`src/rtl/spi_tx_frame_arbiter.sv`:
```
// Round-robin, frame-atomic arbiter sharing one SPI TX byte buffer among NUM_REQ byte streams.
// Optional macro SPI_TX_ARB_PRIO0_EN gives requester 0 strict priority at frame boundaries.
module spi_tx_frame_arbiter #(
  parameter int NUM_REQ        = 3,
  parameter int TIMEOUT_CYCLES = 64,
  parameter int CNT_W          = 7
) (
  input  logic                 sysClk,
  input  logic                 sysRst,
  input  logic [NUM_REQ-1:0]   req_valid,
  input  logic [8*NUM_REQ-1:0] req_byte,
  input  logic [NUM_REQ-1:0]   req_last,
  output logic [NUM_REQ-1:0]   req_ready,
  output logic [NUM_REQ-1:0]   grant,
  output logic [7:0]           byte_out,
  output logic                 byte_out_valid,
  input  logic                 byte_out_ready,
  output logic                 frame_done,
  output logic                 frame_abort
);

  localparam int IDX_W = $clog2(NUM_REQ);

  typedef enum logic {
    ST_IDLE,
    ST_STREAM
  } state_t;

  state_t             state_q;
  logic [NUM_REQ-1:0] grant_q;
  logic [IDX_W-1:0]   owner_q;
  logic [IDX_W-1:0]   last_owner_q;
  logic [7:0]         byte_q;
  logic               bvalid_q;
  logic               done_q;
  logic               abort_q;
  logic [CNT_W-1:0]   wdog_q;

  logic [NUM_REQ-1:0][7:0] masked_byte;
  logic [7:0]              owner_byte;
  logic                    owner_valid;
  logic                    owner_last;
  logic                    out_free;
  logic                    owner_accept;
  logic                    wdog_expire;

  logic [NUM_REQ-1:0] cand_valid;
  logic [IDX_W:0]     rr_pos;
  logic               rr_found;
  logic [IDX_W-1:0]   rr_idx;
  logic               pick_valid;
  logic [IDX_W-1:0]   pick_idx;
  logic [NUM_REQ-1:0] pick_onehot;

  // Owner byte is selected by AND-masking with the one-hot grant, then OR-reducing.
  genvar gi;
  generate
    for (gi = 0; gi < NUM_REQ; gi++) begin : g_mask
      assign masked_byte[gi] = req_byte[8*gi +: 8] & {8{grant_q[gi]}};
    end
  endgenerate

  always_comb begin
    owner_byte = 8'h00;
    for (int i = 0; i < NUM_REQ; i++) begin
      owner_byte = owner_byte | masked_byte[i];
    end
  end

  assign owner_valid  = |(req_valid & grant_q);
  assign owner_last   = |(req_last & grant_q);
  assign out_free     = ~bvalid_q | byte_out_ready;
  assign owner_accept = (state_q == ST_STREAM) & owner_valid & out_free;
  assign wdog_expire  = (state_q == ST_STREAM) & ~owner_valid &
                        (wdog_q == CNT_W'(TIMEOUT_CYCLES - 1));

  assign req_ready = (state_q == ST_STREAM && out_free) ? grant_q : '0;

  // Search last_owner+1, +2, ... with wrap; the first valid candidate wins.
  always_comb begin
`ifdef SPI_TX_ARB_PRIO0_EN
    cand_valid = {req_valid[NUM_REQ-1:1], 1'b0};
`else
    cand_valid = req_valid;
`endif
    rr_found = 1'b0;
    rr_idx   = '0;
    rr_pos   = '0;
    for (int k = 1; k <= NUM_REQ; k++) begin
      rr_pos = {1'b0, last_owner_q} + (IDX_W + 1)'(k);
      if (rr_pos >= (IDX_W + 1)'(NUM_REQ)) begin
        rr_pos = rr_pos - (IDX_W + 1)'(NUM_REQ);
      end
      if (!rr_found && cand_valid[rr_pos[IDX_W-1:0]]) begin
        rr_found = 1'b1;
        rr_idx   = rr_pos[IDX_W-1:0];
      end
    end
    pick_valid = rr_found;
    pick_idx   = rr_idx;
`ifdef SPI_TX_ARB_PRIO0_EN
    if (req_valid[0]) begin
      pick_valid = 1'b1;
      pick_idx   = '0;
    end
`endif
  end

  assign pick_onehot = {{(NUM_REQ - 1){1'b0}}, 1'b1} << pick_idx;

  always_ff @(posedge sysClk or posedge sysRst) begin
    if (sysRst) begin
      state_q      <= ST_IDLE;
      grant_q      <= '0;
      owner_q      <= '0;
      last_owner_q <= IDX_W'(NUM_REQ - 1);
      byte_q       <= 8'h00;
      bvalid_q     <= 1'b0;
      done_q       <= 1'b0;
      abort_q      <= 1'b0;
      wdog_q       <= '0;
    end else begin
      done_q  <= 1'b0;
      abort_q <= 1'b0;

      if (owner_accept) begin
        byte_q   <= owner_byte;
        bvalid_q <= 1'b1;
      end else if (byte_out_ready) begin
        bvalid_q <= 1'b0;
      end

      case (state_q)
        ST_IDLE: begin
          wdog_q <= '0;
          if (pick_valid) begin
            grant_q <= pick_onehot;
            owner_q <= pick_idx;
            state_q <= ST_STREAM;
          end
        end
        ST_STREAM: begin
          // An accepted byte always wins over a watchdog expiry in the same cycle.
          if (owner_accept) begin
            wdog_q <= '0;
            if (owner_last) begin
              done_q       <= 1'b1;
              last_owner_q <= owner_q;
              grant_q      <= '0;
              state_q      <= ST_IDLE;
            end
          end else if (wdog_expire) begin
            abort_q      <= 1'b1;
            last_owner_q <= owner_q;
            grant_q      <= '0;
            wdog_q       <= '0;
            state_q      <= ST_IDLE;
          end else if (!owner_valid) begin
            wdog_q <= wdog_q + CNT_W'(1);
          end
        end
        default: state_q <= ST_IDLE;
      endcase
    end
  end

  assign grant          = grant_q;
  assign byte_out       = byte_q;
  assign byte_out_valid = bvalid_q;
  assign frame_done     = done_q;
  assign frame_abort    = abort_q;

endmodule

```
`config.mk`:
```
export PLATFORM = asap7
export DESIGN_NAME = spi_tx_frame_arbiter
export DESIGN_NICKNAME = d
export VERILOG_FILES = /design/src/rtl/spi_tx_frame_arbiter.sv
export SDC_FILE = /design/constraint.sdc
export NUM_CORES = 1
export LEC_CHECK = 0
export BUFFER_PORTS_ARGS = -buffer_cell BUFx2_ASAP7_75t_R
export CAP_MARGIN = 20
export CORE_MARGIN = 0.75
export CORE_UTILIZATION = 45
export CORNER = WC
export CTS_CLUSTER_DIAMETER = 15
export CTS_CLUSTER_SIZE = 40
export DETAILED_ROUTE_END_ITERATION = 8
export PLACE_DENSITY = 0.72
export SETUP_SLACK_MARGIN = 2.0
export SYNTH_ARGS = -nofsm -noshare
export SYNTH_HDL_FRONTEND = slang
export SYNTH_SLANG_ARGS = --single-unit
```
`constraint.sdc`:
```
# times in ps, capacitances in fF
create_clock -name sysClk -period 540 [get_ports sysClk]
set_input_delay 0 -clock sysClk [delete_from_list [all_inputs] [get_ports sysClk]]
set_output_delay 0 -clock sysClk [all_outputs]
set_load 2 [all_outputs]
```
Word level (Yosys, flattened, before mapping)
Cells that the tools add are included.

storage, ports and cells
  output and inout bits = 17
  bits of input ports = 33
  register bits = 26
  logic and storage cells = 97

cells by class
  shift operators = 1
  order comparisons = 6
  equality and inequality tests = 6
  reduce and logical (&&, ||, !) cells = 12
  bitwise operators = 15
  muxes and demuxes = 41
  add/subtract/negate cells = 7

operators with widths
  cell                 number
  $and 8x8->8          3
  $mux 7               3
  $mux 1               18
  $mux 2               9
  $or 8x8->8           2
  $mux 3               5
  $pmux 7 s2           1
  $ge 3x2->1 const B   3
  $lt 2x3->1 const B   3
  $add 7x1->7 const B  1
  $eq 7x6->1 const B   1
  $add 2x2->3 const B  2
  $and 3x3->3          2
  $bmux 1 s2           3
  $pmux 3 s2           1
  $reduce_and 3->1     2
  $reduce_or 3->1      2
  $sub 2x2->2 const B  3
  $and 1x1->1          4
  $ne 2x2->1 const B   2
  $ne 4x2->1 const B   1
  $reduce_bool 2->1    2
  $add 2x1->3 const B  1
  $logic_and 1x1->1    3
  other kinds (8)      11

Depth between registers and ports, before layout
Gate-level depths: netlist of run 1.

  depth after elaboration = 15
  depth in mapped cells = 7
  mapped depth without buffers = 5

Worst setup path before layout of run 1
Ideal clock, no wire load.

  path kind = register to register
  start point = register wdog_q[1]
  end point = register wdog_q[0]
  required time = 529.4 ps
  library setup time = 10.6 ps
  period minus slack after synthesis = 431.5 ps
  path buffers = 1
  data arrival time = 420.9 ps
  path slack = 108.5 ps
  cell stages (with the launch flop) = 7
  cell sequence = DFFASRHQNx1 OR4x1 OR4x1 OA33x2 AND2x4 OA211x2 BUFx6f

between the ends
  word-level cells in the longest chain between the ends = 5
  elaborated cells on any way between the ends = 6
  classes of those cells = 2 x eq/ne; 3 x mux; 1 x bitwise

ends and longest elaborated chain
  item                    RTL line  text
  from (decl)             37        logic [CNT_W-1:0] wdog_q;
  from (signal assigned)  159       wdog_q <= wdog_q + CNT_W'(1);
  $eq 7x6->1 (*)          75        (wdog_q == CNT_W'(TIMEOUT_CYCLES - 1));
  $and 1x1->1 (*)         74        assign wdog_expire = (state_q == ST_STREAM) & ~owner_valid &
  $mux 7                  152       end else if (wdog_expire) begin
  $mux 7                  144       if (owner_accept) begin
  $pmux 7 s2              133       case (state_q)

Mark *: on every way between the ends. The rest lies on a longest branch, timed or not.
A chain may end at the register's enable or synchronous reset.

Final worst setup path of run 1
  start point = register state_q
  end point = output req_ready[1]

between the ends
  word-level cells in the longest chain between the ends = 2

ends and longest elaborated chain
  item                    RTL line  text
  from (decl)             29        state_t state_q;
  from (signal assigned)  113       state_q <= ST_IDLE;
  from (signal assigned)  139       state_q <= ST_STREAM;
  from (signal assigned)  150       state_q <= ST_IDLE;
  $logic_and 1x1->1       77        assign req_ready = (state_q == ST_STREAM && out_free) ? grant_q : '0;
  $mux 3                  77
  to (decl)               13        output logic [NUM_REQ-1:0] req_ready,

No other way between the ends.

==> flow_metrics.tcl, run 1 <==
set metrics [dict create \
    total_power_uw 230.5 \
    r2r_end "wdog_q[0]" \
    crit_type "register to output port" \
    powerDensity_nw_per_um2 7753 \
    ios 50 \
    rows 25 \
    grt_first_pass_wirelength_um 764 \
    setup_tns_ps 0 \
    synthToLayoutAreaGrowth_pct 36.48 \
    grtUsageTotal_pct 8.599 \
    rr_startpoint "wdog_q[1]" \
    overflow 0 \
    postCtsSetupRepairBufs 0 \
    clk_latency_ps 78 \
    skew_ps 9.029 \
    yosysWarnings 1 \
    dp.cells 269 \
    avgSynthCellArea_um2 0.1424 \
    r2r_setup_slack_ps 111 \
    final_cell_mix "89 x BUFx2, 27 x INVx1, 26 x DFFASRHQNx1, 26 x TIEHIx1, 12 x AO21x1" \
    layout_min_cycle_time_ps 434.9 \
    timing.final.hold_violations 0 \
    tightest_slew_ps 173.2 \
    wl_um 476 \
    synth_cells 153 \
    finalNonFillerCells 305 \
    fmax_mhz 2299 \
    rsz0062_at_grt "false" \
    cts.path.max_buffers 2 \
    nFillCells 249 \
    r2r_cells 5 \
    clock_sinks 26 \
    cts-htree-levels 1 \
    critPathLaunch "state_q" \
    leakagePower_uw 0.2754 \
    die_w_um 8.457 \
    io_buffers 49 \
    antenna_cells 0 \
    num_vias 1924 \
    drive_gt1_share_pct 49.02 \
    place.gp.congestion 0.5459 \
    timing.final.crit_share_pct 80.54 \
    dp_hpwl_um 344.1 \
    final_nets 289 \
    max_cap_violations 0 \
    fp.dieH_um 8.457 \
    vdd_drop_max_mv 1.721 \
    status "finished, final reports clean" \
    drc 0 \
    grt_max_degree 18 \
    end_kind "output port" \
    start_util_pct 46.69 \
    cts_tree "done" \
    synth_area_um2 21.78 \
    ys_ff_latch 26 \
    drtIter0Drc 13 \
    start_kind "register" \
    clk_pin_slew_worst_paths_ps 71 \
    vias_per_cell 6.308 \
    critPathArrivalTime_ps 435 \
    cts_buffers 3 \
    root_buffer "BUFx2" \
    min_path_type "primary input to async pin" \
    ant_nets 0 \
    dieArea_um2 71.52 \
    drtPass1Iterations 3 \
    required_ps 540 \
    synth_cell_types 30 \
    cp_max_fo 10 \
    finalSetupViolCount 0 \
    wl_per_cell_um 1.561 \
    final_common_cell "BUFx2" \
    grt_pass1_vias 1789 \
    synth_seq_area_share_pct 45.25 \
    slew_headroom_pct 45.86 \
    slew_violations 0 \
    core_area_um2 46.66 \
]
==> final cells by class <==
| cell class | instances | area [um^2] | area share (%) |
|---|---|---|---|
| multi-input cells | 86 | 9.535 | 32.07 |
| inverters | 27 | 1.181 | 3.973 |
| well taps | 50 | 1.458 | 4.904 |
| clock inverters | 1 | 0.07290 | 0.2452 |
| repair buffers | 86 | 6.269 | 21.09 |
| clock buffers | 3 | 0.2187 | 0.7357 |
| flip-flops and latches | 26 | 9.856 | 33.15 |
| tie cells | 26 | 1.137 | 3.825 |
==> cell usage after synthesis <==
library cell / number / area, um^2
AND4x1: 1 / 0.1021
OR3x1: 3 / 0.2624
AO21x1: 12 / 1.050
BUFx3: 4 / 0.3499
AO22x1: 3 / 0.3937
OAI21x1: 2 / 0.2333
OA222x2: 2 / 0.3499
AO222x2: 9 / 1.575
AO211x2: 1 / 0.2333
AND2x4: 1 / 0.1458
NAND2x1: 6 / 0.5249
AO32x1: 3 / 0.3499
BUFx4f: 2 / 0.2333
BUFx6f: 1 / 0.1458
AOI21x1: 3 / 0.3499
NOR2x1: 8 / 0.6998
OR2x2: 1 / 0.08748
DFFASRHQNx1: 26 / 9.856
OA33x2: 1 / 0.1458
OA211x2: 3 / 0.3499
AND2x2: 4 / 0.3499
OA21x2: 11 / 1.123
OR4x1: 3 / 0.3062
TIEHIx1: 1 / 0.04374
AND3x2: 1 / 0.1021
BUFx2: 6 / 0.4374
AOI22x1: 1 / 0.1458
INVx1: 27 / 1.181
OR5x2: 1 / 0.1312
AND3x1: 6 / 0.5249
==> layer usage <==
| metal | wire (um) | GRT usage [%] | part of all wire (%) | up-vias |
|---|---|---|---|---|
| M1 | - | - | - | 717 |
| M2 | 159 | 18.30 | 33 | 1034 |
| M3 | 237 | 18.19 | 50 | 129 |
| M4 | 41 | 1.862 | 8.6 | 44 |
| M5 | 37 | 3.474 | 7.8 | 0 |
| M6 | 0 | 0 | 0 | 0 |
| M7 | 0 | 0 | 0 | - |
==> stage by stage <==
stage	cell area [um^2]	util, %	hold slack, ps	setup slack (ps)
final	29.73	63.72	4.164	105.1
after detailed placement	27.10	58.09	50.72	121.5
after CTS	29.73	63.72	3.162	107.2
after floorplan	22.88	-	22.94	108.5
after global routing	29.73	63.72	6.303	83.69
after global placement	27.10	58.09	48.00	125.6
==> worst max-delay path: stages, from the launching register on <==
cell and delay [ps]:
DFFASRHQNx1 148, NOR2x1 81, BUFx2 61, AND2x2 35
BUFx2 33
==> registers in the layout (all words and copies together), names as in the netlist <==
| signal | flops |
|---|---|
| byte_out | 8 |
| byte_out_valid | 1 |
| frame_abort | 1 |
| frame_done | 1 |
| grant | 3 |
| last_owner_q | 2 |
| owner_q | 2 |
| state_q | 1 |
| wdog_q | 7 |
==> repair_timing <==
item | 4_1_cts | 5_1_grt
hold endpoints to repair | 27 | 0
resized for setup | 0 | 0
hold buffers | 32 | 0
==> worst max-delay path by stage <==
stage	end	cells after the start
5_1_grt	req_ready[0]	4
3_3_place_gp	wdog_q[0]	5
4_1_cts	req_ready[1]	4
2_1_floorplan	wdog_q[0]	6
6_report	req_ready[1]	4
3_5_place_dp	grant[0]	5
==> logic make-up after synthesis <==
kind of cell / count (synthesis) / share of synthesized area, %
AOI/OAI and AO/OA: 51 / 28.92
buffers and inverters: 40 / 10.78
and+or+nand+nor: 35 / 14.86
DFF: 26 / 45.25
other: 1 / 0.2008
==> where the power goes <==
part / internal, uW / total, uW / leakage (uW) / switching (uW)
Combinational: 71.3 / 134 / 0.213 / 62.1
Clock: 5.21 / 18.9 / 0.00389 / 13.6
Sequential: 64.7 / 78.0 / 0.0589 / 13.3
No activity file was read; power rests on OpenSTA's default activity.
==> run 2, diff against run 1 <==
- clock period: 540 -> 420 ps (I/O delays scaled with it)
==> run 2 against run 1 <==
Clock power increased by 28%. Flip-flop and latch count unchanged. Via count decreased by 1.2%. Sequential power increased by 21%. Register-to-register slack got worse by 98 ps. First-iteration DRC count increased to 3.8 times the previous value. Global-route usage about the same. Largest cell class unchanged. Highest routed layer unchanged.
==> flow_metrics.tcl, run 2 (synthesis results as in run 1) <==
set metrics [dict create \
    status "finished, final reports clean" \
    root_buffer "BUFx2" \
    finalSetupViolCount 0 \
    tightest_slew_ps 115.3 \
    clock_sinks 26 \
    synthToLayoutAreaGrowth_pct 38.48 \
    ios 50 \
    nFillCells 264 \
    die_w_um 8.457 \
    postCtsSetupRepairBufs 0 \
    num_vias 1900 \
    core_area_um2 46.66 \
    setup_tns_ps 0 \
    cts_buffers 3 \
    grt_max_degree 16 \
    vdd_drop_max_mv 2.058 \
    rows 25 \
    antenna_cells 0 \
    final_cell_mix "95 x BUFx2, 27 x INVx1, 26 x DFFASRHQNx1, 26 x TIEHIx1, 12 x AO21x1" \
    crit_type "register to register" \
    largest_register_ffs 8 \
    drtPass1Iterations 4 \
    drive_gt1_share_pct 50.19 \
    grt_first_pass_wirelength_um 770 \
    overflow 0 \
    finalNonFillerCells 311 \
    slew_violations 0 \
    io_buffers 49 \
    skew_ps 8.886 \
    dp_hpwl_um 366.3 \
    final_core_util_pct 64.66 \
    top_usage_layer "M3" \
    place.gp.congestion 0.5551 \
    fp.dieH_um 8.457 \
    grtUsageTotal_pct 8.613 \
    start_kind "register" \
    cts.path.max_buffers 2 \
    dp.cells 278 \
    leakagePower_uw 0.2825 \
    cts_tree "done" \
    rsz0062_at_grt "false" \
    timing.final.crit_share_pct 96.92 \
    start_util_pct 46.69 \
    dieArea_um2 71.52 \
    r2r_setup_slack_ps 13 \
    vias_per_cell 6.109 \
    cp_max_fo 10 \
    final_common_cell "BUFx2" \
    final_nets 295 \
    ant_nets 0 \
    wl_um 482 \
    clk_latency_ps 76 \
    drtIter0Drc 50 \
    max_cap_violations 0 \
    use_m4_pct 1.982 \
    layout_min_cycle_time_ps 407.1 \
    min_path_type "primary input to register" \
    drc 0 \
    timing.final.hold_violations 0 \
    required_ps 471 \
    fmax_mhz 2457 \
    m2_usage_pct 17.73 \
    clk_pin_slew_worst_paths_ps 67 \
    wl_per_cell_um 1.550 \
    m3_usage_pct 19.03 \
    end_kind "register" \
    grt_pass1_vias 1870 \
    slew_headroom_pct 63.98 \
    critPathArrivalTime_ps 458 \
    powerDensity_nw_per_um2 9946 \
    cts-htree-levels 1 \
]
run 2: changes by cell type in the layout (fill, tap and decap cells not counted), sizes merged:
cell	previous run	this run
BUF	89	95
run 2: final timing paths:
kind                       cells after the start               to         start
min in group asynchronous                      5      frame_abort        sysRst
max reg2reg                                    5        wdog_q[6]      grant[1]
max in group asynchronous                      5  last_owner_q[1]        sysRst
min reg2reg                                    1  last_owner_q[0]    owner_q[0]
max                                            5        wdog_q[6]      grant[1]
min                                            4         grant[0]  req_valid[1]
run 2: report_power, final:
part / internal [uW] / switching, uW
Sequential: 83.1 / 11.5
Clock: 6.69 / 17.4
Combinational: 94.9 / 86.1
Total: 185 / 115
run 2: area by class of cell:
| type | instances | area, um^2 | area share (%) |
|---|---|---|---|
| Timing Repair Buffer | 92 | 6.707 | 22.23 |
| Multi-Input combinational cell | 86 | 9.535 | 31.61 |
| Inverter | 27 | 1.181 | 3.915 |
| Sequential cell | 26 | 9.856 | 32.67 |
| Tie cell | 26 | 1.137 | 3.770 |
| Clock inverter | 1 | 0.07290 | 0.2417 |
| Tap cell | 50 | 1.458 | 4.833 |
| Clock buffer | 3 | 0.2187 | 0.7250 |
run 2: routing by layer:
layer | part of all wire, % | routed length (um)
M2 | 33 | 161
M3 | 51 | 245
M4 | 8.7 | 42
M5 | 6.6 | 32
M6 | 0 | 0
M7 | 0 | 0
run 2: metrics by stage:
stage	power, uW	hold slack, ps	area, um^2	setup WS, ps
3_5_place_dp	265.8	30.15	27.76	19.14
2_1_floorplan	237.5	22.94	22.88	-11.36
6_report	300.0	2.373	30.17	12.95
5_1_grt	312.5	4.103	30.17	2.689
4_1_cts	299.9	1.049	30.09	14.89
3_3_place_gp	264.8	28.78	27.76	22.23
run 2: timing repair:
| item | 4_1_cts | 5_1_grt |
|---|---|---|
| hold endpoints to repair | 30 | 1 |
| resized for setup | 0 | 0 |
| setup endpoints to repair | 0 | 0 |
| hold buffers | 28 | 1 |
run 2: critical path, stage by stage, from the launching register on:
cell and delay, ps:
DFFASRHQNx1 109, INVx1 23, AO222x2 87, BUFx2 43, NAND2x1 60, AND4x1 60
==> run 3, diff against run 2 <==
- BUFFER_PORTS_ARGS: -buffer_cell BUFx2_ASAP7_75t_R -> unset
- CORE_MARGIN: 0.75 -> 1
- DONT_BUFFER_PORTS: unset -> 1
- PLACE_DENSITY: 0.72 -> unset
==> run 3 against run 2 <==
Clock power barely moved. Flip-flop and latch count did not move. Non-clock buffer count fell by 31. Critical path depth did not move. Clock skew rose by 0.088 ps. Clock-buffer cell count did not move. First-iteration DRC count fell by 46%. Critical endpoint is now wdog_q[4]. Highest routed layer unchanged.
==> flow_metrics.tcl, run 3 (synthesis results as in run 1) <==
set metrics [dict create \
    required_ps 471 \
    grt_pass1_vias 1746 \
    dp_hpwl_um 364.6 \
    cts-htree-levels 1 \
    place_ws_ps 21.89 \
    drive_gt1_share_pct 44.16 \
    num_vias 1815 \
    sw_frac_of_total_pct 38.61 \
    leakagePower_uw 0.2511 \
    vdd_drop_max_mv 2.331 \
    clk_latency_ps 76 \
    drtIter0Drc 27 \
    crit_type "register to register" \
    skew_ps 8.974 \
    stdcell_area_um2 28.10 \
    ant_nets 0 \
    largest_register_ffs 8 \
    vias_per_cell 6.459 \
    powerDensity_nw_per_um2 10840 \
    rsz0062_at_grt "false" \
    core_area_um2 46.66 \
    cp_max_fo 5 \
    use_m4_pct 1.994 \
    clk_pin_slew_worst_paths_ps 72 \
    drc 0 \
    grt_first_pass_wirelength_um 762 \
    final_cell_mix "64 x BUFx2, 27 x INVx1, 26 x DFFASRHQNx1, 26 x TIEHIx1, 12 x AO21x1" \
    p_sw_uw 117.6 \
    clock_sinks 26 \
    wl_um 491 \
    tightest_slew_ps 120.0 \
    die_w_um 8.957 \
    antenna_cells 0 \
    p_clk_share_pct 8.0 \
    slew_violations 0 \
    wl_per_cell_um 1.747 \
    cts_tree "done" \
    fmax_mhz 2455 \
    timing.final.crit_share_pct 96.97 \
    status "finished, final reports clean" \
    combPwrFrac_pct 60.6 \
    timing.final.hold_violations 0 \
    final_core_util_pct 60.22 \
    top_usage_layer "M3" \
    final_common_cell "BUFx2" \
    cts_buffers 3 \
    layout_min_cycle_time_ps 407.3 \
    root_buffer "BUFx2" \
    grtUsageTotal_pct 7.405 \
    final_nets 265 \
    slew_headroom_pct 62.51 \
    ios 50 \
    p_int_uw 186.7 \
    place_area_um2 24.04 \
    overflow 0 \
    grt_max_degree 17 \
    rows 25 \
    p_seq_share_pct 31.4 \
    drtPass1Iterations 4 \
    max_cap_violations 0 \
    finalSetupViolCount 0 \
    m3_usage_pct 15.78 \
    synthToLayoutAreaGrowth_pct 28.98 \
    fp.dieH_um 8.957 \
    dieArea_um2 80.23 \
    end_kind "register" \
    place.gp.congestion 0.5244 \
    cts.path.max_buffers 2 \
    start_util_pct 46.69 \
    start_kind "register" \
    m2_usage_pct 14.68 \
    io_buffers 0 \
    min_path_type "primary input to register" \
    critPathArrivalTime_ps 458 \
    setup_ws_ps 12.72 \
]
==> run 3: timing repair <==
action                     CTS  global route
setup buffers                0             2
hold buffers                47             0
resized for setup            0             1
hold endpoints to repair    31             0
setup endpoints to repair    0             6
==> run 3: final cells by class <==
type	instances	area [um^2]
fillers	247	18.56
flip-flops and latches	26	9.856
multi-input cells	87	9.725
repair buffers	61	4.447
well taps	50	1.458
inverters	27	1.181
tie cells	26	1.137
clock buffers	3	0.2187
clock inverters	1	0.07290
==> run 3: power by group through the flow <==
stage	combinational (uW)	sequential (uW)	clock, uW
2_1_floorplan	141	96.1	0
5_1_grt	193	96.9	26.0
4_1_cts	179	95.7	25.0
3_5_place_dp	148	97.3	0
6_report	184	95.8	24.3
3_3_place_gp	145	97.0	0
==> run 3: per-layer routing <==
layer	wire length (um)	share of wire, %	vias up
M2	154	31	963
M1	-	-	674
M7	0	0	-
M5	45	9.2	0
M4	47	9.6	44
M6	0	0	0
M3	244	50	134
==> run 3: path summary, 6_finish.rpt <==
| kind | from | to | slack [ps] | depth (start not counted) |
|---|---|---|---|---|
| worst max-delay path | grant[1] | wdog_q[4] | 13 | 5 |
| worst min-delay path | req_valid[2] | wdog_q[1] | 5 | 4 |
| worst max register to register | grant[1] | wdog_q[4] | 13 | 5 |
| worst min register to register | owner_q[0] | last_owner_q[0] | 80 | 1 |
| max in group asynchronous | sysRst | last_owner_q[1] | 349 | 5 |
| min in group asynchronous | sysRst | wdog_q[5] | 5 | 5 |
==> run 3: stage by stage <==
stage          hold slack (ps)  instances  TNS [ps]  power [uW]
2_1_floorplan            22.94        178    -11.51       237.5
3_3_place_gp             15.87        227         0       242.3
3_5_place_dp             16.85        227         0       245.0
4_1_cts                  2.058        278         0       300.2
5_1_grt                  1.325        281         0       315.5
6_report                 5.175        281         0       304.6
==> run 3: worst max-delay path, cell delays in order (launching register included) <==
cell and delay [ps]:
DFFASRHQNx1 111, INVx1 32, AO222x2 80, OR5x2 93, NAND2x1 21, AND3x2 43
